This run uses the ASAP7 PDK with modified .lib files. The gates' delay, capacitance and power values were changed, so the results differ from those of the original ASAP7. The other PDK files (.lef, .gds, wire RC) are unchanged.

[src/rtl/uart_link_arbiter.sv]
// Round-robin arbiter sharing one UART tx/rx link between instruction fetch (client 0) and load/store (client 1).
// Optional watchdog forced release is enabled by defining UART_ARB_WDOG_EN.
module uart_link_arbiter #(
  parameter int TIMEOUT_CYCLES = 100000,
  parameter int WD_W           = 17
) (
  input  logic       clk,
  input  logic       reset,
  input  logic       req0,
  input  logic       req1,
  input  logic       done0,
  input  logic       done1,
  input  logic       tx_start_n0,
  input  logic       tx_start_n1,
  input  logic [7:0] tx_data0,
  input  logic [7:0] tx_data1,
  output logic       gnt0,
  output logic       gnt1,
  output logic       tx_done0,
  output logic       tx_done1,
  output logic       rx_do0,
  output logic       rx_do1,
  output logic [7:0] rx_data_out,
  output logic       tx_start_n_out,
  output logic [7:0] tx_data_out,
  input  logic       tx_done,
  input  logic       rx_do,
  input  logic [7:0] rx_data,
  output logic       stray_rx,
  output logic       timeout
);

  typedef enum logic [1:0] {
    IDLE = 2'd0,
    GNT0 = 2'd1,
    GNT1 = 2'd2,
    REL  = 2'd3
  } state_t;

  if (2**WD_W < TIMEOUT_CYCLES) begin : g_bad_wd_w
    $error("WD_W too narrow for TIMEOUT_CYCLES");
  end

  state_t r_state;
  state_t w_state_nxt;
  logic   r_last;
  logic   r_stray;
  logic   w_in_gnt;
  logic   w_wd_expire;

  assign w_in_gnt = (r_state == GNT0) || (r_state == GNT1);

`ifdef UART_ARB_WDOG_EN
  logic [WD_W-1:0] r_wd;
  logic            r_timeout;

  // Any UART activity proves the granted client is alive and restarts the count.
  assign w_wd_expire = w_in_gnt && !(tx_done || rx_do) &&
                       (r_wd == WD_W'(TIMEOUT_CYCLES - 1));

  always_ff @(posedge clk) begin
    if (reset) begin
      r_wd      <= '0;
      r_timeout <= 1'b0;
    end else begin
      r_timeout <= w_wd_expire;
      if (!w_in_gnt || tx_done || rx_do)
        r_wd <= '0;
      else
        r_wd <= r_wd + 1'b1;
    end
  end

  assign timeout = r_timeout;
`else
  assign w_wd_expire = 1'b0;
  assign timeout     = 1'b0;
`endif

  always_ff @(posedge clk) begin
    if (reset) begin
      r_state <= IDLE;
      r_last  <= 1'b1;
      r_stray <= 1'b0;
    end else begin
      r_state <= w_state_nxt;
      if (r_state == IDLE && w_state_nxt == GNT0)
        r_last <= 1'b0;
      else if (r_state == IDLE && w_state_nxt == GNT1)
        r_last <= 1'b1;
      if (rx_do && !w_in_gnt)
        r_stray <= 1'b1;
    end
  end

  // On a tie the client that did not hold the previous grant wins.
  always_comb begin
    w_state_nxt = r_state;
    case (r_state)
      IDLE: begin
        if (req0 && (!req1 || r_last))
          w_state_nxt = GNT0;
        else if (req1)
          w_state_nxt = GNT1;
      end
      GNT0: if (done0 || !req0 || w_wd_expire) w_state_nxt = REL;
      GNT1: if (done1 || !req1 || w_wd_expire) w_state_nxt = REL;
      REL:  w_state_nxt = IDLE;
      default: w_state_nxt = IDLE;
    endcase
  end

  always_comb begin
    tx_start_n_out = 1'b1;
    tx_data_out    = 8'h00;
    tx_done0       = 1'b0;
    tx_done1       = 1'b0;
    rx_do0         = 1'b0;
    rx_do1         = 1'b0;
    if (r_state == GNT0) begin
      tx_start_n_out = tx_start_n0;
      tx_data_out    = tx_data0;
      tx_done0       = tx_done;
      rx_do0         = rx_do;
    end else if (r_state == GNT1) begin
      tx_start_n_out = tx_start_n1;
      tx_data_out    = tx_data1;
      tx_done1       = tx_done;
      rx_do1         = rx_do;
    end
  end

  assign gnt0        = (r_state == GNT0);
  assign gnt1        = (r_state == GNT1);
  assign rx_data_out = rx_data;
  assign stray_rx    = r_stray;

endmodule

[config.mk]
export PLATFORM = asap7
export DESIGN_NAME = uart_link_arbiter
export DESIGN_NICKNAME = d
export VERILOG_FILES = /design/src/rtl/uart_link_arbiter.sv
export SDC_FILE = /design/constraint.sdc
export NUM_CORES = 1
export LEC_CHECK = 0
export BUFFER_PORTS_ARGS = -buffer_cell BUFx2_ASAP7_75t_R
export CAP_MARGIN = 15
export CORE_MARGIN = 0.5
export CORE_UTILIZATION = 34
export CORNER = TC
export DETAILED_ROUTE_END_ITERATION = 10
export GPL_TIMING_DRIVEN = 0
export PLACE_DENSITY = 0.9
export SLEW_MARGIN = 20
export SYNTH_ARGS = -nofsm -noshare
export SYNTH_HDL_FRONTEND = slang
export SYNTH_SLANG_ARGS = --single-unit
export TC_NLDM_LIB_FILES = /design/modified/asap7sc7p5t_AO_RVT_TT_nldm_211120.lib /design/modified/asap7sc7p5t_INVBUF_RVT_TT_nldm_220122.lib /design/modified/asap7sc7p5t_OA_RVT_TT_nldm_211120.lib /design/modified/asap7sc7p5t_SIMPLE_RVT_TT_nldm_211120.lib /design/modified/asap7sc7p5t_SEQ_RVT_TT_nldm_220123.lib
[constraint.sdc]
# times in ps, capacitances in fF
create_clock -name clk -period 171 [get_ports clk]
set_input_delay 17.1 -clock clk [delete_from_list [all_inputs] [get_ports clk]]
set_output_delay 17.1 -clock clk [all_outputs]
set_load 10 [all_outputs]
[asap7_excerpts/config.mk]
# Excerpt of asap7/config.mk
# The design's config.mk overrides what is set with ?=.
export DONT_USE_CELLS          = *x1p*_ASAP7* *xp*_ASAP7*
export DONT_USE_CELLS          += SDF* ICG*
export IO_PLACER_H             ?= M4
export IO_PLACER_V             ?= M5
export MIN_ROUTING_LAYER       ?= M2
export MIN_CLK_ROUTING_LAYER   ?= M4
export MAX_ROUTING_LAYER       ?= M7
[asap7_excerpts/tech.lef]
# Excerpt of asap7/lef/asap7_tech_1x_201209.lef
LAYER M2
  TYPE ROUTING ;
  DIRECTION HORIZONTAL ;
  WIDTH 0.018 ;
  PITCH 0.045 0.036 ;
END M2
LAYER M3
  TYPE ROUTING ;
  DIRECTION VERTICAL ;
  PITCH 0.036 ;
  WIDTH 0.018 ;
END M3
LAYER M4
  TYPE ROUTING ;
  DIRECTION HORIZONTAL ;
  PITCH 0.048 ;
  WIDTH 0.024 ;
END M4
LAYER M5
  TYPE ROUTING ;
  DIRECTION VERTICAL ;
  PITCH 0.048 ;
  WIDTH 0.024 ;
END M5
LAYER M6
  TYPE ROUTING ;
  DIRECTION HORIZONTAL ;
  PITCH 0.064 ;
  WIDTH 0.032 ;
END M6
LAYER M7
  TYPE ROUTING ;
  DIRECTION VERTICAL ;
  PITCH 0.064 ;
  WIDTH 0.032 ;
  TYPE ROUTING ;
  DIRECTION VERTICAL ;
END M7
# Excerpt of asap7/lef/asap7sc7p5t_28_R_1x_220121a.lef
SITE asap7sc7p5t
  CLASS CORE ;
  SIZE 0.054 BY 0.270 ;
END asap7sc7p5t
[asap7_excerpts/setRC.tcl]
# Excerpt of asap7/setRC.tcl
# Resistance in kohm and capacitance in fF, per um of wire. Final timing uses extracted values instead.
set_layer_rc -layer M2 -resistance 4.62311E-02 -capacitance 1.84542E-01
set_layer_rc -layer M3 -resistance 3.63251E-02 -capacitance 1.53955E-01
set_layer_rc -layer M4 -resistance 2.03083E-02 -capacitance 1.89434E-01
set_layer_rc -layer M5 -resistance 1.93005E-02 -capacitance 1.71593E-01
set_layer_rc -layer M6 -resistance 1.18619E-02 -capacitance 1.76146E-01
set_layer_rc -layer M7 -resistance 1.25311E-02 -capacitance 1.47030E-01
set_wire_rc -signal -resistance 3.23151E-02 -capacitance 1.73323E-01
set_wire_rc -clock -resistance 5.13971E-02 -capacitance 1.44549E-01
[asap7_excerpts/modified/cells.lib]
/* Modified .lib (not the original ASAP7 values) */
/* An excerpt, not the whole library; the values are the modified ones that the flow read. Cells:
   for some kinds of gate, the type with the most total area after synthesis of the first run. It
   also covers part of the worst setup path after layout of the first run. Delay tables are given
   for some arcs of that path, cut to the rows and columns near its slews and loads. Where several
   tables fit an arc's edges, the slowest sets its delay; tables that set no delay on this path are
   left out. The other tables are samples, cut to their first index points. All files have the units
   and conditions of the first. Other cells, attributes and tables are omitted. */
/* /design/modified/asap7sc7p5t_AO_RVT_TT_nldm_211120.lib (modified) */
library (asap7sc7p5t_AO_RVT_TT_nldm_211120) {
  delay_model : table_lookup;
  capacitive_load_unit (1,ff);
  leakage_power_unit : "1pW";
  time_unit : "1ps";
  voltage_unit : "1V";
  nom_voltage : 0.7;
  lu_table_template (delay_template_7x7_x1) {
    variable_1 : input_net_transition;
    variable_2 : total_output_net_capacitance;
  }
  power_lut_template (power_template_7x7_x1) {
    variable_1 : input_transition_time;
    variable_2 : total_output_net_capacitance;
  }
  cell (AO22x2_ASAP7_75t_R) {
    area : 0.1458;
    leakage_power () {
      value : 317.215;
    }
    pin (Y) {
      direction : output;
      function : "(A1 * A2) + (B1 * B2)";
      max_capacitance : 92.16;
      timing () {
        related_pin : "B2";
        timing_sense : positive_unate;
        timing_type : combinational;
        when : "(!A1 * A2 * B1)";
        cell_fall (delay_template_7x7_x1) {
          index_1 ("5, 10");
          index_2 ("1.44, 2.88");
          values ( \
            "20.2154, 23.0439", \
            "21.3867, 24.2082" \
          );
        }
      }
      internal_power () {
        related_pin : "B2";
        when : "(!A1 * !A2 * B1)";
        rise_power (power_template_7x7_x1) {
          index_1 ("5, 10");
          index_2 ("1.44, 2.88, 5.76");
          values ( \
            "0.194924, 0.20445, 0.214051", \
            "0.190379, 0.199259, 0.208954" \
          );
        }
      }
    }
    pin (A1) {
      direction : input;
      capacitance : 0.596927;
    }
    pin (A2) {
      direction : input;
      capacitance : 0.653653;
    }
    pin (B1) {
      direction : input;
      capacitance : 0.638948;
    }
    pin (B2) {
      direction : input;
      capacitance : 0.684322;
    }
  }
}
/* /design/modified/asap7sc7p5t_INVBUF_RVT_TT_nldm_220122.lib (modified) */
library (asap7sc7p5t_INVBUF_RVT_TT_nldm_211120) {
  lu_table_template (delay_template_7x7_x1) {
    variable_1 : input_net_transition;
    variable_2 : total_output_net_capacitance;
  }
  power_lut_template (power_template_7x7_x1) {
    variable_1 : input_transition_time;
    variable_2 : total_output_net_capacitance;
  }
  cell (BUFx2_ASAP7_75t_R) {
    area : 0.0729;
    leakage_power () {
      value : 279.673;
    }
    pin (Y) {
      direction : output;
      function : "A";
      max_capacitance : 92.16;
      internal_power () {
        related_pin : "A";
        rise_power (power_template_7x7_x1) {
          index_1 ("5, 10");
          index_2 ("1.44, 2.88");
          values ( \
            "0.173793, 0.182104", \
            "0.170148, 0.177769" \
          );
        }
      }
    }
    pin (A) {
      direction : input;
      capacitance : 0.582364;
    }
  }
  cell (BUFx6f_ASAP7_75t_R) {
    area : 0.1458;
    pin (Y) {
      direction : output;
      function : "A";
      max_capacitance : 184.32;
      timing () {
        related_pin : "A";
        timing_sense : positive_unate;
        timing_type : combinational;
        cell_fall (delay_template_7x7_x1) {
          index_1 ("5, 10, 20, 40, 80");
          index_2 ("2.88, 5.76, 11.52");
          values ( \
            "12.5261, 14.3024, 17.2726", \
            "13.9718, 15.7496, 18.7258", \
            "16.7957, 18.5483, 21.5249", \
            "21.5462, 23.3858, 26.4658", \
            "28.107, 30.1095, 33.318" \
          );
        }
      }
    }
    pin (A) {
      direction : input;
      capacitance : 1.31113;
    }
  }
  cell (INVx1_ASAP7_75t_R) {
    area : 0.04374;
    leakage_power () {
      value : 79.8077;
    }
    pin (Y) {
      direction : output;
      function : "!A";
      max_capacitance : 46.08;
      timing () {
        related_pin : "A";
        timing_sense : negative_unate;
        timing_type : combinational;
        cell_rise (delay_template_7x7_x1) {
          index_1 ("5, 10");
          index_2 ("0.72, 1.44");
          values ( \
            "6.69994, 9.54601", \
            "8.43838, 11.2674" \
          );
        }
      }
    }
    pin (A) {
      direction : input;
      capacitance : 0.650924;
    }
  }
}
/* /design/modified/asap7sc7p5t_OA_RVT_TT_nldm_211120.lib (modified) */
library (asap7sc7p5t_OA_RVT_TT_nldm_211120) {
  lu_table_template (delay_template_7x7_x1) {
    variable_1 : input_net_transition;
    variable_2 : total_output_net_capacitance;
  }
  cell (OA21x2_ASAP7_75t_R) {
    area : 0.10206;
    leakage_power () {
      value : 343.196;
    }
    pin (Y) {
      direction : output;
      function : "(A1 * B) + (A2 * B)";
      max_capacitance : 92.16;
      timing () {
        related_pin : "A1";
        timing_sense : positive_unate;
        timing_type : combinational;
        cell_rise (delay_template_7x7_x1) {
          index_1 ("5, 10, 20");
          index_2 ("1.44, 2.88, 5.76");
          values ( \
            "14.0934, 16.5575, 20.8344", \
            "15.1096, 17.572, 21.8436", \
            "17.3214, 19.7464, 24.0255" \
          );
        }
      }
    }
    pin (A1) {
      direction : input;
      capacitance : 0.532497;
    }
    pin (A2) {
      direction : input;
      capacitance : 0.561495;
    }
    pin (B) {
      direction : input;
      capacitance : 0.549748;
    }
  }
}
/* /design/modified/asap7sc7p5t_SIMPLE_RVT_TT_nldm_211120.lib (modified) */
library (asap7sc7p5t_SIMPLE_RVT_TT_nldm_211120) {
  lu_table_template (delay_template_7x7_x1) {
    variable_1 : input_net_transition;
    variable_2 : total_output_net_capacitance;
  }
  cell (AND2x4_ASAP7_75t_R) {
    area : 0.1458;
    pin (Y) {
      direction : output;
      function : "(A * B)";
      max_capacitance : 184.32;
      timing () {
        related_pin : "A";
        timing_sense : positive_unate;
        timing_type : combinational;
        cell_fall (delay_template_7x7_x1) {
          index_1 ("5, 10, 20");
          index_2 ("2.88, 5.76");
          values ( \
            "14.6618, 17.0039", \
            "15.9893, 18.3362", \
            "18.8095, 21.1697" \
          );
        }
      }
    }
    pin (A) {
      direction : input;
      capacitance : 1.03305;
    }
    pin (B) {
      direction : input;
      capacitance : 0.996281;
    }
  }
  cell (AND3x1_ASAP7_75t_R) {
    area : 0.08748;
    leakage_power () {
      value : 98.7448;
    }
    pin (Y) {
      direction : output;
      function : "(A * B * C)";
      max_capacitance : 46.08;
    }
    pin (A) {
      direction : input;
      capacitance : 0.595653;
    }
    pin (B) {
      direction : input;
      capacitance : 0.558545;
    }
    pin (C) {
      direction : input;
      capacitance : 0.557813;
    }
  }
  cell (NAND2x1_ASAP7_75t_R) {
    area : 0.08748;
    leakage_power () {
      value : 162.399;
    }
    pin (Y) {
      direction : output;
      function : "(!A) + (!B)";
      max_capacitance : 46.08;
      timing () {
        related_pin : "A";
        timing_sense : negative_unate;
        timing_type : combinational;
        cell_rise (delay_template_7x7_x1) {
          index_1 ("5, 10");
          index_2 ("0.72, 1.44");
          values ( \
            "7.78283, 10.006", \
            "9.06937, 11.3655" \
          );
        }
      }
    }
    pin (A) {
      direction : input;
      capacitance : 0.881263;
    }
    pin (B) {
      direction : input;
      capacitance : 0.881395;
    }
  }
  cell (NOR2x1_ASAP7_75t_R) {
    area : 0.08748;
    leakage_power () {
      value : 106.682;
    }
    pin (Y) {
      direction : output;
      function : "(!A * !B)";
      max_capacitance : 46.08;
      timing () {
        related_pin : "A";
        timing_sense : negative_unate;
        timing_type : combinational;
        cell_rise (delay_template_7x7_x1) {
          index_1 ("5, 10");
          index_2 ("0.72, 1.44, 2.88");
          values ( \
            "6.83716, 8.90402, 12.9758", \
            "7.94484, 10.028, 14.1209" \
          );
        }
      }
    }
    pin (A) {
      direction : input;
      capacitance : 0.991346;
    }
    pin (B) {
      direction : input;
      capacitance : 1.00701;
    }
  }
  cell (OR3x1_ASAP7_75t_R) {
    area : 0.08748;
    leakage_power () {
      value : 133.362;
    }
    pin (Y) {
      direction : output;
      function : "(A) + (B) + (C)";
      max_capacitance : 46.08;
      timing () {
        related_pin : "A";
        timing_sense : positive_unate;
        timing_type : combinational;
        cell_rise (delay_template_7x7_x1) {
          index_1 ("5, 10");
          index_2 ("0.72, 1.44, 2.88");
          values ( \
            "8.51501, 10.4736, 14.1956", \
            "9.58746, 11.5423, 15.2703" \
          );
        }
      }
    }
    pin (A) {
      direction : input;
      capacitance : 0.67432;
    }
    pin (B) {
      direction : input;
      capacitance : 0.630491;
    }
    pin (C) {
      direction : input;
      capacitance : 0.630817;
    }
  }
  cell (TIELOx1_ASAP7_75t_R) {
    area : 0.04374;
    leakage_power () {
      value : 2.64894;
    }
    pin (L) {
      direction : output;
      function : "0";
    }
  }
}
/* /design/modified/asap7sc7p5t_SEQ_RVT_TT_nldm_220123.lib (modified) */
library (asap7sc7p5t_SEQ_RVT_TT_nldm_220123) {
  lu_table_template (delay_template_7x7) {
    variable_1 : input_net_transition;
    variable_2 : total_output_net_capacitance;
  }
  power_lut_template (passive_power_template_7x1) {
    variable_1 : input_transition_time;
  }
  cell (DFFHQNx1_ASAP7_75t_R) {
    area : 0.2916;
    leakage_power () {
      value : 225.142;
    }
    pin (QN) {
      direction : output;
      function : "IQN";
      max_capacitance : 46.08;
    }
    pin (CLK) {
      direction : input;
      capacitance : 0.484231;
      internal_power () {
        when : "(!D * !QN)";
        fall_power (passive_power_template_7x1) {
          index_1 ("5, 10, 20");
          values ( \
            "0.964046, 0.95828, 0.94837" \
          );
        }
      }
    }
    pin (D) {
      direction : input;
      capacitance : 0.569998;
    }
    ff (IQN,IQNN) {
      clocked_on : "CLK";
      next_state : "!D";
    }
  }
  cell (DFFHQNx2_ASAP7_75t_R) {
    area : 0.30618;
    pin (QN) {
      direction : output;
      function : "IQN";
      max_capacitance : 92.16;
      timing () {
        related_pin : "CLK";
        timing_sense : non_unate;
        timing_type : rising_edge;
        cell_fall (delay_template_7x7) {
          index_1 ("5, 10, 20");
          index_2 ("2.88, 5.76");
          values ( \
            "51.6517, 59.3588", \
            "53.0875, 60.7932", \
            "55.8025, 63.5049" \
          );
        }
      }
    }
    pin (CLK) {
      direction : input;
      capacitance : 0.484356;
    }
    pin (D) {
      direction : input;
      capacitance : 0.57021;
    }
    ff (IQN,IQNN) {
      clocked_on : "CLK";
      next_state : "!D";
    }
  }
}
Results with the modified .lib:
Use of the excerpt's cells after synthesis of the first run.
Cells by type: AO22x2 (number 8, total area 1.166 um^2); DFFHQNx1 (number 4, total area 1.166 um^2); BUFx2 (number 10, total area 0.729 um^2); AND3x1 (number 4, total area 0.350 um^2); OA21x2 (number 3, total area 0.306 um^2); AND2x4 (number 2, total area 0.292 um^2); BUFx6f (number 2, total area 0.292 um^2); INVx1 (number 6, total area 0.262 um^2); NOR2x1 (number 3, total area 0.262 um^2); NAND2x1 (number 2, total area 0.175 um^2); OR3x1 (number 2, total area 0.175 um^2); TIELOx1 (number 1, total area 0.044 um^2); other types (8) (number 9, total area 1.166 um^2); all cells (number 56, total area 6.386 um^2).

Cell delays on the worst setup path of the routed design of the first run. Loads are pin plus wire capacitance. Wire resistance can move a delay away from a plain table lookup.

Kind: register to output. Clock arrival at the launching flip-flop: 26.4 ps.

Arcs: DFFHQNx2 (pins CLK->QN, edge in and out rise->fall, wire delay to the input 0.0 ps, input transition 7.4 ps, fanout 3, load capacitance 4.91 fF, arc delay 57.3 ps, arrival at the output 83.8 ps); BUFx6f (pins A->Y, edge in and out fall->fall, wire delay to the input 0.9 ps, input transition 33.0 ps, fanout 3, load capacitance 3.16 fF, arc delay 20.0 ps, arrival at the output 104.6 ps); AND2x4 (pins A->Y, edge in and out fall->fall, wire delay to the input 0.4 ps, input transition 7.4 ps, fanout 5, load capacitance 4.14 fF, arc delay 16.1 ps, arrival at the output 121.1 ps); AO22x2 (pins B2->Y, edge in and out fall->fall, wire delay to the input 0.3 ps, input transition 9.5 ps, fanout 1, load capacitance 1.80 fF, arc delay 21.9 ps, arrival at the output 143.3 ps); BUFx6f (pins A->Y, edge in and out fall->fall, wire delay to the input 0.2 ps, input transition 10.4 ps, fanout 1, load capacitance 10.68 fF, arc delay 17.1 ps, arrival at the output 160.6 ps).

Arrival time: 162.9 ps. Required time: 153.9 ps. Slack: -9.0 ps.

Results with the modified .lib:
==> summary.txt, run 1 <==
Placed design
  – Setup WS pre-CTS: -3.40 ps
  – DP HPWL: 143 microns
  – GPL Wtd Cong: roughly 0.48
  – Port bufs: 49
  – Placed cell areas: 10.8 sq um

Clock network
  – Root Driver: BUFx2
  – CTS clk-pin slew, worst paths: between 10 and 15 ps
  – Worst skew pair latency: roughly 28 ps
  – CTS tree: done
  – H-tree levels: 1
  – Bufs on Longest Clock Path: 2
  – Total CTS buffers: 3
  – CTS Sinks: 4

Final layout
  – Commonest cells after routing, fill and taps aside: BUFx2, BUFx6f, AO22x2
  – Antenna diodes: 0
  – Share of cells above drive strength 1: 79.8%
  – Final design area excluding fillers: about 12 sq um
  – Area Growth Syn to Fin: 95.7%
  – Fill count: 94
  – Nets@finish: 149
  – Leading cell type in the layout, fill and taps excluded: BUFx2

Logic synthesis
  – Fraction of synthesized cell area in xor and xnor cells: 0%
  – Register bit total from synthesis: 4
  – Largest family of logic cells by synthesized area: compound AO/OA/AOI/OAI gates
  – Register area share after synthesis: a little under a fifth
  – Post-synthesis simple-gate area fraction: 23.3%
  – Netlist cell types: 20
  – Syn_area_per_cell: 0.114 sq um
  – Fraction of the mapped netlist area in adder cells: 0%
  – Ys Warns: 1
  – Cell area after synthesis: 6.39 sq um
  – Syn_nets: 90
  – Compound-Gate Fraction of Synth Area: 32.2%
  – Cells after Synth: 56

STA
  – Setup_tns: -68.5 ps
  – RSZ-0062 raised after global routing: yes
  – Final setup viols: 10
  – Slew Limit Fails: 0
  – Slew @ Worst Pin: 40.5 ps
  – Final period utilization: 105%
  – Slew HR: between 80% and 90%
  – Tmin final: 180 ps
  – Slack of the critical path: -8.96 ps
  – Final setup skew: 2.19 ps
  – Fmax: 5560 MHz
  – Final Hold Vio Count: 0

Worst setup path
  – Worst r2r dst: r_state[1]
  – Crit path from: r_state[1]
  – CP Launch Type: flip-flop
  – Nature of the critical path endpoint: output port
  – Largest fanout on the critical path: 5
  – WS Path Type: reg -> out
  – R2R cell count: 6
  – Worst R2R Setup Slack: 15 ps
  – Reg2reg start: r_state[1]
  – Crit path to: tx_data_out[0]
  – Data required time of the worst path: 154 ps
  – Worst Path Arrival: ~160 ps

Detailed routing
  – Detailed Routing Iterations Pass 1: 2
  – Routed WL: 199 microns
  – DRC Markers: 0
  – M4 WL: between 30 and 40 microns
  – Vias per std cell: 5.22
  – Vias: 752
  – Antenna-violating nets left: 0
  – M2 WL: between 60 and 70 microns
  – Number of DRC markers in iteration 0: 9
  – DR WL/cell: 1.38 microns
  – M3 wire length: 88 microns

Die
  – IO Pins: 59
  – Initial core utilization: between 30% and 40%
  – Die width: 5.33 microns
  – Die footprint: 28.4 sq um
  – CORE AREA: between 15 and 20 sq um
  – Row count: 15
  – Chip Height: 5.33 microns

Global routing
  – Vias in the first global route: 749
  – First-pass GRT wire length: 307 microns
  – GRT Total Usage: a little under 9%
  – Largest net degree at the start of global routing: 11
  – Grt total ovfl: 0

Status
  – Status: finished with violations
  – Violated checks: negative setup slack

Power and ir drop
  – Power per cell area: 23,200 nW/um^2
  – Worst VDD drop: approximately 0.006 V
  – Leak Pwr: 23.8 nW

Run
  – Max_cap viols: 0

Worst hold path
  – Hold Crit Class: in -> reg
[worst max-delay path, stage by stage (launching register included)]
cell and delay [ps]:
DFFHQNx2 57, BUFx6f 20, AND2x4 16, AO22x2 22, BUFx6f 17
[cell families (layout without fill, tap and decap cells)]
family,Yosys count,count (layout)
buffers and inverters,20,77
AO/OA/AOI/OAI,16,16
AND/OR/NAND/NOR,15,16
flip-flops,4,4
other,1,1
[state kept, by name (all words and copies together), names as in the netlist]
name and cells:
r_state 2, r_last 1, stray_rx 1
[layer usage]
metal / global-route usage, % / share of wire, %
M5: 2.37 / 3.5
M7: 0 / 0
M2: 16.5 / 32
M3: 17.6 / 44
M4: 6.11 / 19
M6: 0 / 0
[metrics by stage]
stage | cells | util (%) | hold WS (ps) | total power, mW
global route | 144 | 72.3 | 9.34 | 0.298
detailed placement | 135 | 62.8 | 38.7 | 0.226
global placement | 135 | 62.8 | 38.7 | 0.225
floorplan | 56 | - | 21.6 | 0.192
CTS | 142 | 70.1 | 9.67 | 0.284
finish | 144 | 72.3 | 10.1 | 0.290
[what timing repair did]
action / in CTS / in global routing
pin swaps: 4 / 2
hold buffers: 0 / 0
resized for setup: 34 / 8
gates cloned: 1 / 0
setup buffers: 3 / 2
endpoints found under the setup margin: 15 / 14
[layout make-up]
cell class / count / area [sq um] / share of cell area [%]
timing repair buffer: 54 / 5.03 / 40.3
multi-input combinational: 32 / 3.69 / 29.5
sequential: 4 / 1.18 / 9.45
buffer: 12 / 1.02 / 8.17
tap: 30 / 0.875 / 7.00
inverter: 7 / 0.365 / 2.92
clock buffer: 4 / 0.292 / 2.33
tie: 1 / 0.0437 / 0.350
[where the power goes]
| part | internal [mW] | total, mW | switching (mW) |
|---|---|---|---|
| clock network | 0.0234 | 0.0365 | 0.0130 |
| registers | 0.0570 | 0.0607 | 0.00372 |
| logic | 0.0869 | 0.193 | 0.106 |
| total | 0.167 | 0.290 | 0.123 |
[cell usage after synthesis]
| cell type | instances | area [sq um] |
|---|---|---|
| NAND2x2 | 1 | 0.146 |
| BUFx12f | 1 | 0.262 |
| AOI22x1 | 1 | 0.146 |
| AOI21x1 | 1 | 0.117 |
| AO22x2 | 8 | 1.17 |
| OR3x1 | 2 | 0.175 |
| OA21x2 | 3 | 0.306 |
| BUFx2 | 10 | 0.729 |
| AND3x1 | 4 | 0.350 |
| TIELOx1 | 1 | 0.0437 |
| AND2x4 | 2 | 0.292 |
| NAND2x1 | 2 | 0.175 |
| INVx1 | 6 | 0.262 |
| OA211x2 | 2 | 0.233 |
| DFFHQNx1 | 4 | 1.17 |
| AO21x1 | 1 | 0.0875 |
| AND2x2 | 1 | 0.0875 |
| BUFx6f | 2 | 0.292 |
| INVx4 | 1 | 0.0875 |
| NOR2x1 | 3 | 0.262 |
[worst min path at each step]
stage           from  endpoint  slack, ps  cells after the start
4_1_cts        reset    r_last         10                      2
3_5_place_dp   reset  stray_rx         39                      3
6_report       reset    r_last         10                      2
3_3_place_gp   reset  stray_rx         39                      3
5_1_grt        reset    r_last          9                      2
2_1_floorplan  reset  stray_rx         22                      2
(Power assumes the default switching activity.)
==> inputs of run 2 (changes only) <==
--- a/config.mk
+++ b/config.mk
@@ -7,8 +7,10 @@
 export LEC_CHECK = 0
 export BUFFER_PORTS_ARGS = -buffer_cell BUFx2_ASAP7_75t_R
 export CAP_MARGIN = 15
+export CELL_PAD_IN_SITES_DETAIL_PLACEMENT = 0
+export CELL_PAD_IN_SITES_GLOBAL_PLACEMENT = 1
 export CORE_MARGIN = 0.5
-export CORE_UTILIZATION = 34
+export CORE_UTILIZATION = 22
 export CORNER = TC
 export DETAILED_ROUTE_END_ITERATION = 10
 export GPL_TIMING_DRIVEN = 0
Results with the modified .lib:
==> summary.txt, run 2 (synthesis gave the netlist of run 1 again) <==
Status
  – Status: finished with violations (unchanged)
  – Violated checks: negative setup slack (unchanged)

Clock network
  – CTS Sinks: 4 (unchanged)
  – CTS tree: done (unchanged)
  – Total CTS buffers: 3 (unchanged)
  – Bufs on Longest Clock Path: 2 (unchanged)
  – Hold_buf cts: 0 (unchanged)
  – H-tree levels: 1 (unchanged)
  – Worst skew pair latency: 28 ps (about the same)
  – Root Driver: BUFx2 (unchanged)
  – CTS clk-pin slew, worst paths: 10 ps (about the same)

STA
  – Final period utilization: 104% (was 105%)
  – Final setup skew: 2.19 ps (about the same)
  – Slew HR: 87.4% (was 87.3%)
  – Slew Limit Fails: 0 (unchanged)
  – RSZ-0062 raised after global routing: yes (unchanged)
  – Hold_ws: 8.07 ps (was 10.1 ps)
  – Slew @ Worst Pin: 40.3 ps (was 40.5 ps)
  – Final setup viols: 9 (was 10)
  – Fmax: 5620 MHz (was 5560 MHz)
  – Slack of the critical path: -6.88 ps (was -8.96 ps)
  – Tmin final: 178 ps (was 180 ps)
  – Final Hold Vio Count: 0 (unchanged)

Detailed routing
  – Vias per std cell: 4.62 (was 5.22)
  – Number of DRC markers in iteration 0: 2 (was 9)
  – Vias: 711 (was 752)
  – DRC Markers: 0 (unchanged)
  – Routed WL: 187 microns (was 199 microns)
  – Antenna-violating nets left: 0 (unchanged)
  – DR WL/cell: 1.21 microns (was 1.38 microns)
  – Detailed Routing Iterations Pass 1: 2 (unchanged)

Placed design
  – Setup WS pre-CTS: -2.56 ps (was -3.40 ps)
  – # placed instances: 143 (was 135)
  – Port bufs: 49 (unchanged)
  – GPL Wtd Cong: 0.472 (was 0.479)
  – DP HPWL: 144 microns (was 143 microns)

Final layout
  – Area Growth Syn to Fin: 103% (was 95.7%)
  – Antenna diodes: 0 (unchanged)
  – Nets@finish: 151 (was 149)
  – Leading cell type in the layout, fill and taps excluded: BUFx2 (unchanged)
  – Share of cells above drive strength 1: 80.2% (was 79.8%)
  – Commonest cells after routing, fill and taps aside: BUFx2, BUFx6f, AO22x2 (unchanged)
  – Max reg flops: 2 (unchanged)
  – Top reg by flops: r_state (unchanged)
  – Fill count: 156 (was 94)
  – Post-Layout Cell Count: 154 (was 144)

Die
  – CORE AREA: 27.4 sq um (was 17.3 sq um)
  – Chip Height: 6.39 microns (was 5.33 microns)
  – Die footprint: 40.8 sq um (was 28.4 sq um)
  – IO Pins: 59 (unchanged)
  – Die width: 6.39 microns (was 5.33 microns)
  – Row count: 19 (was 15)
  – Initial core utilization: 23.3% (was 37.0%)

Worst setup path
  – R2R cell count: 7 (was 6)
  – CP Launch Type: flip-flop (unchanged)
  – Reg2reg start: r_state[0] (was r_state[1])
  – Nature of the critical path endpoint: output port (unchanged)
  – Worst Path Arrival: 161 ps (was 163 ps)
  – WS Path Type: reg -> out (unchanged)
  – Worst r2r dst: r_state[0] (was r_state[1])
  – Data required time of the worst path: 154 ps (about the same)
  – Largest fanout on the critical path: 5 (unchanged)
  – Worst R2R Setup Slack: 15 ps (about the same)

Global routing
  – Largest net degree at the start of global routing: 11 (unchanged)
  – Grt total ovfl: 0 (unchanged)
  – GRT Total Usage: 6.09% (was 8.68%)
  – Vias in the first global route: 771 (was 749)
  – First-pass GRT wire length: 316 microns (was 307 microns)

Power and ir drop
  – Total Power: 0.294 mW (was 0.290 mW)
  – Leak Pwr: 24.6 nW (was 23.8 nW)
  – Power per cell area: 22,700 nW/um^2 (was 23,200 nW/um^2)
  – Worst VDD drop: 0.00766 V (was 0.00607 V)

Worst hold path
  – Hold Crit Class: in -> reg (unchanged)
  – Worst Hold Path Cells: 3 (was 2)
  – Hold path start: reset (unchanged)
  – Worst Hold Path EP: stray_rx (was r_last)

Run
  – Max_cap viols: 0 (unchanged)
==> run 2: layer usage <==
layer  vias up  wire [microns]  GRT usage [%]
M4          12              31           3.37
M7           -               0              0
M1         299               -              -
M6           0               0              0
M2         330              71           12.7
M3          70              78           11.3
M5           0               7           2.73
==> run 2: repair_timing <==
action                     CTS  global route
hold endpoints to repair     0             0
resized for setup           37             7
setup endpoints to repair   15            14
pin swaps                    6             7
gates cloned                 1             0
setup buffers                6             1
==> run 2: layout make-up <==
cell class / count / area (sq um) / share of cell area (%)
well taps: 38 / 1.11 / 8.55
repair buffers: 56 / 5.26 / 40.6
plain buffers: 12 / 1.02 / 7.87
tie cells: 1 / 0.0437 / 0.337
inverters: 7 / 0.365 / 2.81
flip-flops and latches: 4 / 1.18 / 9.11
multi-input cells: 32 / 3.69 / 28.5
clock buffers: 4 / 0.292 / 2.25
==> run 2: power breakdown <==
part	internal [mW]	switching, mW	leakage, nW
registers	0.0570	0.00366	0.939
clock network	0.0235	0.0140	0.559
logic	0.0899	0.106	23.1
==> run 2: worst max-delay path by stage <==
stage | startpoint | slack (ps) | to | cells after the start
2_1_floorplan | r_state[1] | 8 | tx_start_n_out | 4
3_3_place_gp | r_state[1] | -2 | tx_data_out[4] | 5
3_5_place_dp | r_state[1] | -3 | tx_data_out[0] | 5
4_1_cts | r_state[1] | -7 | tx_data_out[1] | 4
5_1_grt | r_state[1] | -11 | tx_data_out[1] | 4
6_report | r_state[1] | -7 | tx_data_out[1] | 4
==> run 2: through the flow <==
step                      instance area (sq um)  utilization (%)  TNS, ps
after CTS                                  12.7             46.3    -57.0
after detailed placement                   11.1             40.4    -18.9
after floorplan                            6.40                -        0
final                                      13.0             47.3    -51.7
after global placement                     11.1             40.4    -14.6
after global routing                       13.0             47.3    -89.5
==> run 2: critical path, cell delays in order (launching register included) <==
cell and delay (ps):
DFFHQNx2 57, BUFx6f 20, AND2x4 16, AO22x2 22, BUFx6f 17
==> inputs of run 3 (changes only) <==
--- a/config.mk
+++ b/config.mk
@@ -6,15 +6,16 @@
 export NUM_CORES = 1
 export LEC_CHECK = 0
 export BUFFER_PORTS_ARGS = -buffer_cell BUFx2_ASAP7_75t_R
-export CAP_MARGIN = 15
+export CAP_MARGIN = 20
 export CELL_PAD_IN_SITES_DETAIL_PLACEMENT = 0
 export CELL_PAD_IN_SITES_GLOBAL_PLACEMENT = 1
-export CORE_MARGIN = 0.5
+export CORE_MARGIN = 2
 export CORE_UTILIZATION = 22
 export CORNER = TC
 export DETAILED_ROUTE_END_ITERATION = 10
 export GPL_TIMING_DRIVEN = 0
 export PLACE_DENSITY = 0.9
+export RECOVER_POWER = 25
 export SLEW_MARGIN = 20
 export SYNTH_ARGS = -nofsm -noshare
 export SYNTH_HDL_FRONTEND = slang
Results with the modified .lib:
==> summary.txt, run 3 (synthesis gave the netlist of run 1 again) <==
Status
  – Status: finished with violations (unchanged)
  – Violated checks: negative setup slack (unchanged)

Worst setup path
  – Most Frequent Cell on Critical Path: BUFx6f (unchanged)
  – Worst r2r dst: r_state[0] (unchanged)
  – Largest fanout on the critical path: 5 (unchanged)
  – Slowest CP cell: DFFHQNx2 (unchanged)
  – WS Path Type: reg -> out (unchanged)
  – CP peak stage delay: 59 ps (was 57 ps)
  – Crit-path cells: BUFx6f -> AND2x4 -> AO22x2 -> BUFx6f (unchanged)
  – Data required time of the worst path: 154 ps (about the same)
  – CP Launch Type: flip-flop (unchanged)
  – Worst R2R Setup Slack: 31 ps (was 15 ps)
  – R2R cell count: 5 (was 7)
  – Nature of the critical path endpoint: output port (unchanged)
  – Worst Path Arrival: 163 ps (was 161 ps)
  – Reg2reg start: r_state[1] (was r_state[0])

Power and ir drop
  – Worst VDD drop: 0.00934 V (was 0.00766 V)
  – Power per cell area: 22,800 nW/um^2 (was 22,700 nW/um^2)
  – Leak Pwr: 23.6 nW (was 24.6 nW)
  – Net switching power: 0.122 mW (was 0.124 mW)
  – Sw Ratio: 42.1% (was 42.0%)
  – Total Power: 0.289 mW (was 0.294 mW)
  – Clk pwr share: 12.4% (was 12.7%)
  – Sequential power share: 21.1% (was 20.6%)
  – Cell internal pwr: 0.167 mW (was 0.170 mW)
  – Comb pwr share: 66.5% (was 66.6%)

Die
  – IO Pins: 59 (unchanged)
  – Chip Height: 9.39 microns (was 6.39 microns)
  – CORE AREA: 27.1 sq um (was 27.4 sq um)
  – Initial core utilization: 23.5% (was 23.3%)
  – Die footprint: 88.1 sq um (was 40.8 sq um)
  – Die width: 9.39 microns (was 6.39 microns)
  – Row count: 19 (unchanged)

Worst hold path
  – Hold path start: reset (unchanged)
  – Worst Hold Path Cells: 3 (unchanged)
  – Hold Crit Class: in -> reg (unchanged)
  – Worst Hold Path EP: stray_rx (unchanged)

Global routing
  – GRT Total Usage: 3.54% (was 6.09%)
  – Vias in the first global route: 691 (was 771)
  – Grt total ovfl: 0 (unchanged)
  – First-pass GRT wire length: 381 microns (was 316 microns)
  – Largest net degree at the start of global routing: 11 (unchanged)

Detailed routing
  – Antenna-violating nets left: 0 (unchanged)
  – Vias per std cell: 4.62 (about the same)
  – Number of DRC markers in iteration 0: 10 (was 2)
  – Detailed Routing Iterations Pass 1: 2 (unchanged)
  – DRC Markers: 0 (unchanged)
  – DR WL/cell: 1.70 microns (was 1.21 microns)
  – Routed WL: 258 microns (was 187 microns)
  – Vias: 702 (was 711)

Placed design
  – # placed instances: 143 (unchanged)
  – Placed cell areas: 11.1 sq um (unchanged)
  – Port bufs: 49 (unchanged)
  – DP HPWL: 232 microns (was 144 microns)
  – GPL Wtd Cong: 0.482 (was 0.472)

Final layout
  – Post-Layout Cell Count: 152 (was 154)
  – Nets@finish: 149 (was 151)
  – Share of cells above drive strength 1: 79.8% (was 80.2%)
  – Area Growth Syn to Fin: 98.6% (was 103%)
  – Max reg flops: 2 (unchanged)
  – Leading cell type in the layout, fill and taps excluded: BUFx2 (unchanged)
  – Top reg by flops: r_state (unchanged)
  – Commonest cells after routing, fill and taps aside: BUFx2, BUFx6f, AO22x2 (unchanged)
  – Final design area excluding fillers: 12.7 sq um (was 13.0 sq um)
  – Antenna diodes: 0 (unchanged)

STA
  – RSZ-0062 raised after global routing: yes (unchanged)
  – Slew @ Worst Pin: 42.5 ps (was 40.3 ps)
  – Final period utilization: 105% (was 104%)
  – Slack of the critical path: -9.18 ps (was -6.88 ps)
  – Final setup viols: 9 (unchanged)
  – Fmax: 5550 MHz (was 5620 MHz)
  – Tmin final: 180 ps (was 178 ps)
  – Final Hold Vio Count: 0 (unchanged)
  – Slew HR: 86.7% (was 87.4%)
  – Final setup skew: 2.07 ps (was 2.19 ps)
  – Slew Limit Fails: 0 (unchanged)

Clock network
  – Hold_buf cts: 0 (unchanged)
  – Bufs on Longest Clock Path: 2 (unchanged)
  – Worst skew pair latency: 28 ps (about the same)
  – Root Driver: BUFx2 (unchanged)
  – CTS clk-pin slew, worst paths: 10 ps (about the same)
  – CTS tree: done (unchanged)
  – CTS Sinks: 4 (unchanged)
  – Total CTS buffers: 3 (unchanged)
  – H-tree levels: 1 (unchanged)

Run
  – Max_cap viols: 0 (unchanged)
## run 3: cell count changes in the layout (fill, tap and decap cells not counted)
cell	change
BUFx2	-1
BUFx3	+1
BUFx6f	-2
## run 3: worst max-delay path by stage
stage | end | start | depth (start not counted) | slack [ps]
2_1_floorplan | tx_start_n_out | r_state[1] | 4 | 8
3_3_place_gp | tx_data_out[3] | r_state[1] | 5 | -3
3_5_place_dp | tx_data_out[2] | r_state[1] | 5 | -4
4_1_cts | tx_data_out[2] | r_state[1] | 4 | -10
5_1_grt | tx_data_out[2] | r_state[1] | 4 | -15
6_report | tx_data_out[0] | r_state[1] | 4 | -9
## run 3: metal layers
| layer | up-vias | track usage, % | wire length, microns |
|---|---|---|---|
| M7 | - | 0 | 0 |
| M6 | 0 | 0 | 0 |
| M5 | 0 | 2.51 | 19 |
| M4 | 14 | 2.62 | 52 |
| M3 | 68 | 4.50 | 70 |
| M2 | 325 | 8.26 | 116 |
| M1 | 295 | - | - |
## run 3: worst max-delay path, delay by kind of cell (launching register included)
kind / cells / cell delay, ps
AND/OR/NAND/NOR: 1 / 17
flip-flops: 1 / 59
buffers and inverters: 2 / 37
AO/OA/AOI/OAI: 1 / 22
## run 3: power by group through the flow
stage,Clock [mW],Combinational [mW],Sequential [mW]
floorplan,0,0.130,0.0626
global placement,0,0.164,0.0630
detailed placement,0,0.165,0.0630
CTS,0.0369,0.189,0.0610
global route,0.0385,0.197,0.0613
finish,0.0358,0.192,0.0610
## run 3: final cells by class
cell class / instances / area (sq um)
repair buffers: 54 / 4.99
clock buffers: 4 / 0.292
plain buffers: 12 / 1.02
multi-input cells: 32 / 3.69
fillers: 135 / 14.5
flip-flops and latches: 4 / 1.18
inverters: 7 / 0.365
well taps: 38 / 1.11
tie cells: 1 / 0.0437
## run 3: timing repair
action / 4_1_cts / 5_1_grt
pin swaps: 5 / 2
setup buffers: 4 / 1
gates resized for setup: 35 / 6
endpoints found under the setup margin: 15 / 15
gates cloned: 1 / 0
hold endpoints to repair: 0 / 0
## run 3: metrics by stage
stage          setup TNS [ps]  hold WS, ps  util [%]  setup WS, ps
2_1_floorplan               0         21.6         -          8.42
5_1_grt                  -126         8.60      46.7         -14.7
3_3_place_gp            -25.6         39.0      40.8         -3.32
4_1_cts                 -81.0         7.95      46.0         -10.3
3_5_place_dp            -27.0         38.8      40.8         -3.85
6_report                -70.8         9.33      46.7         -9.18
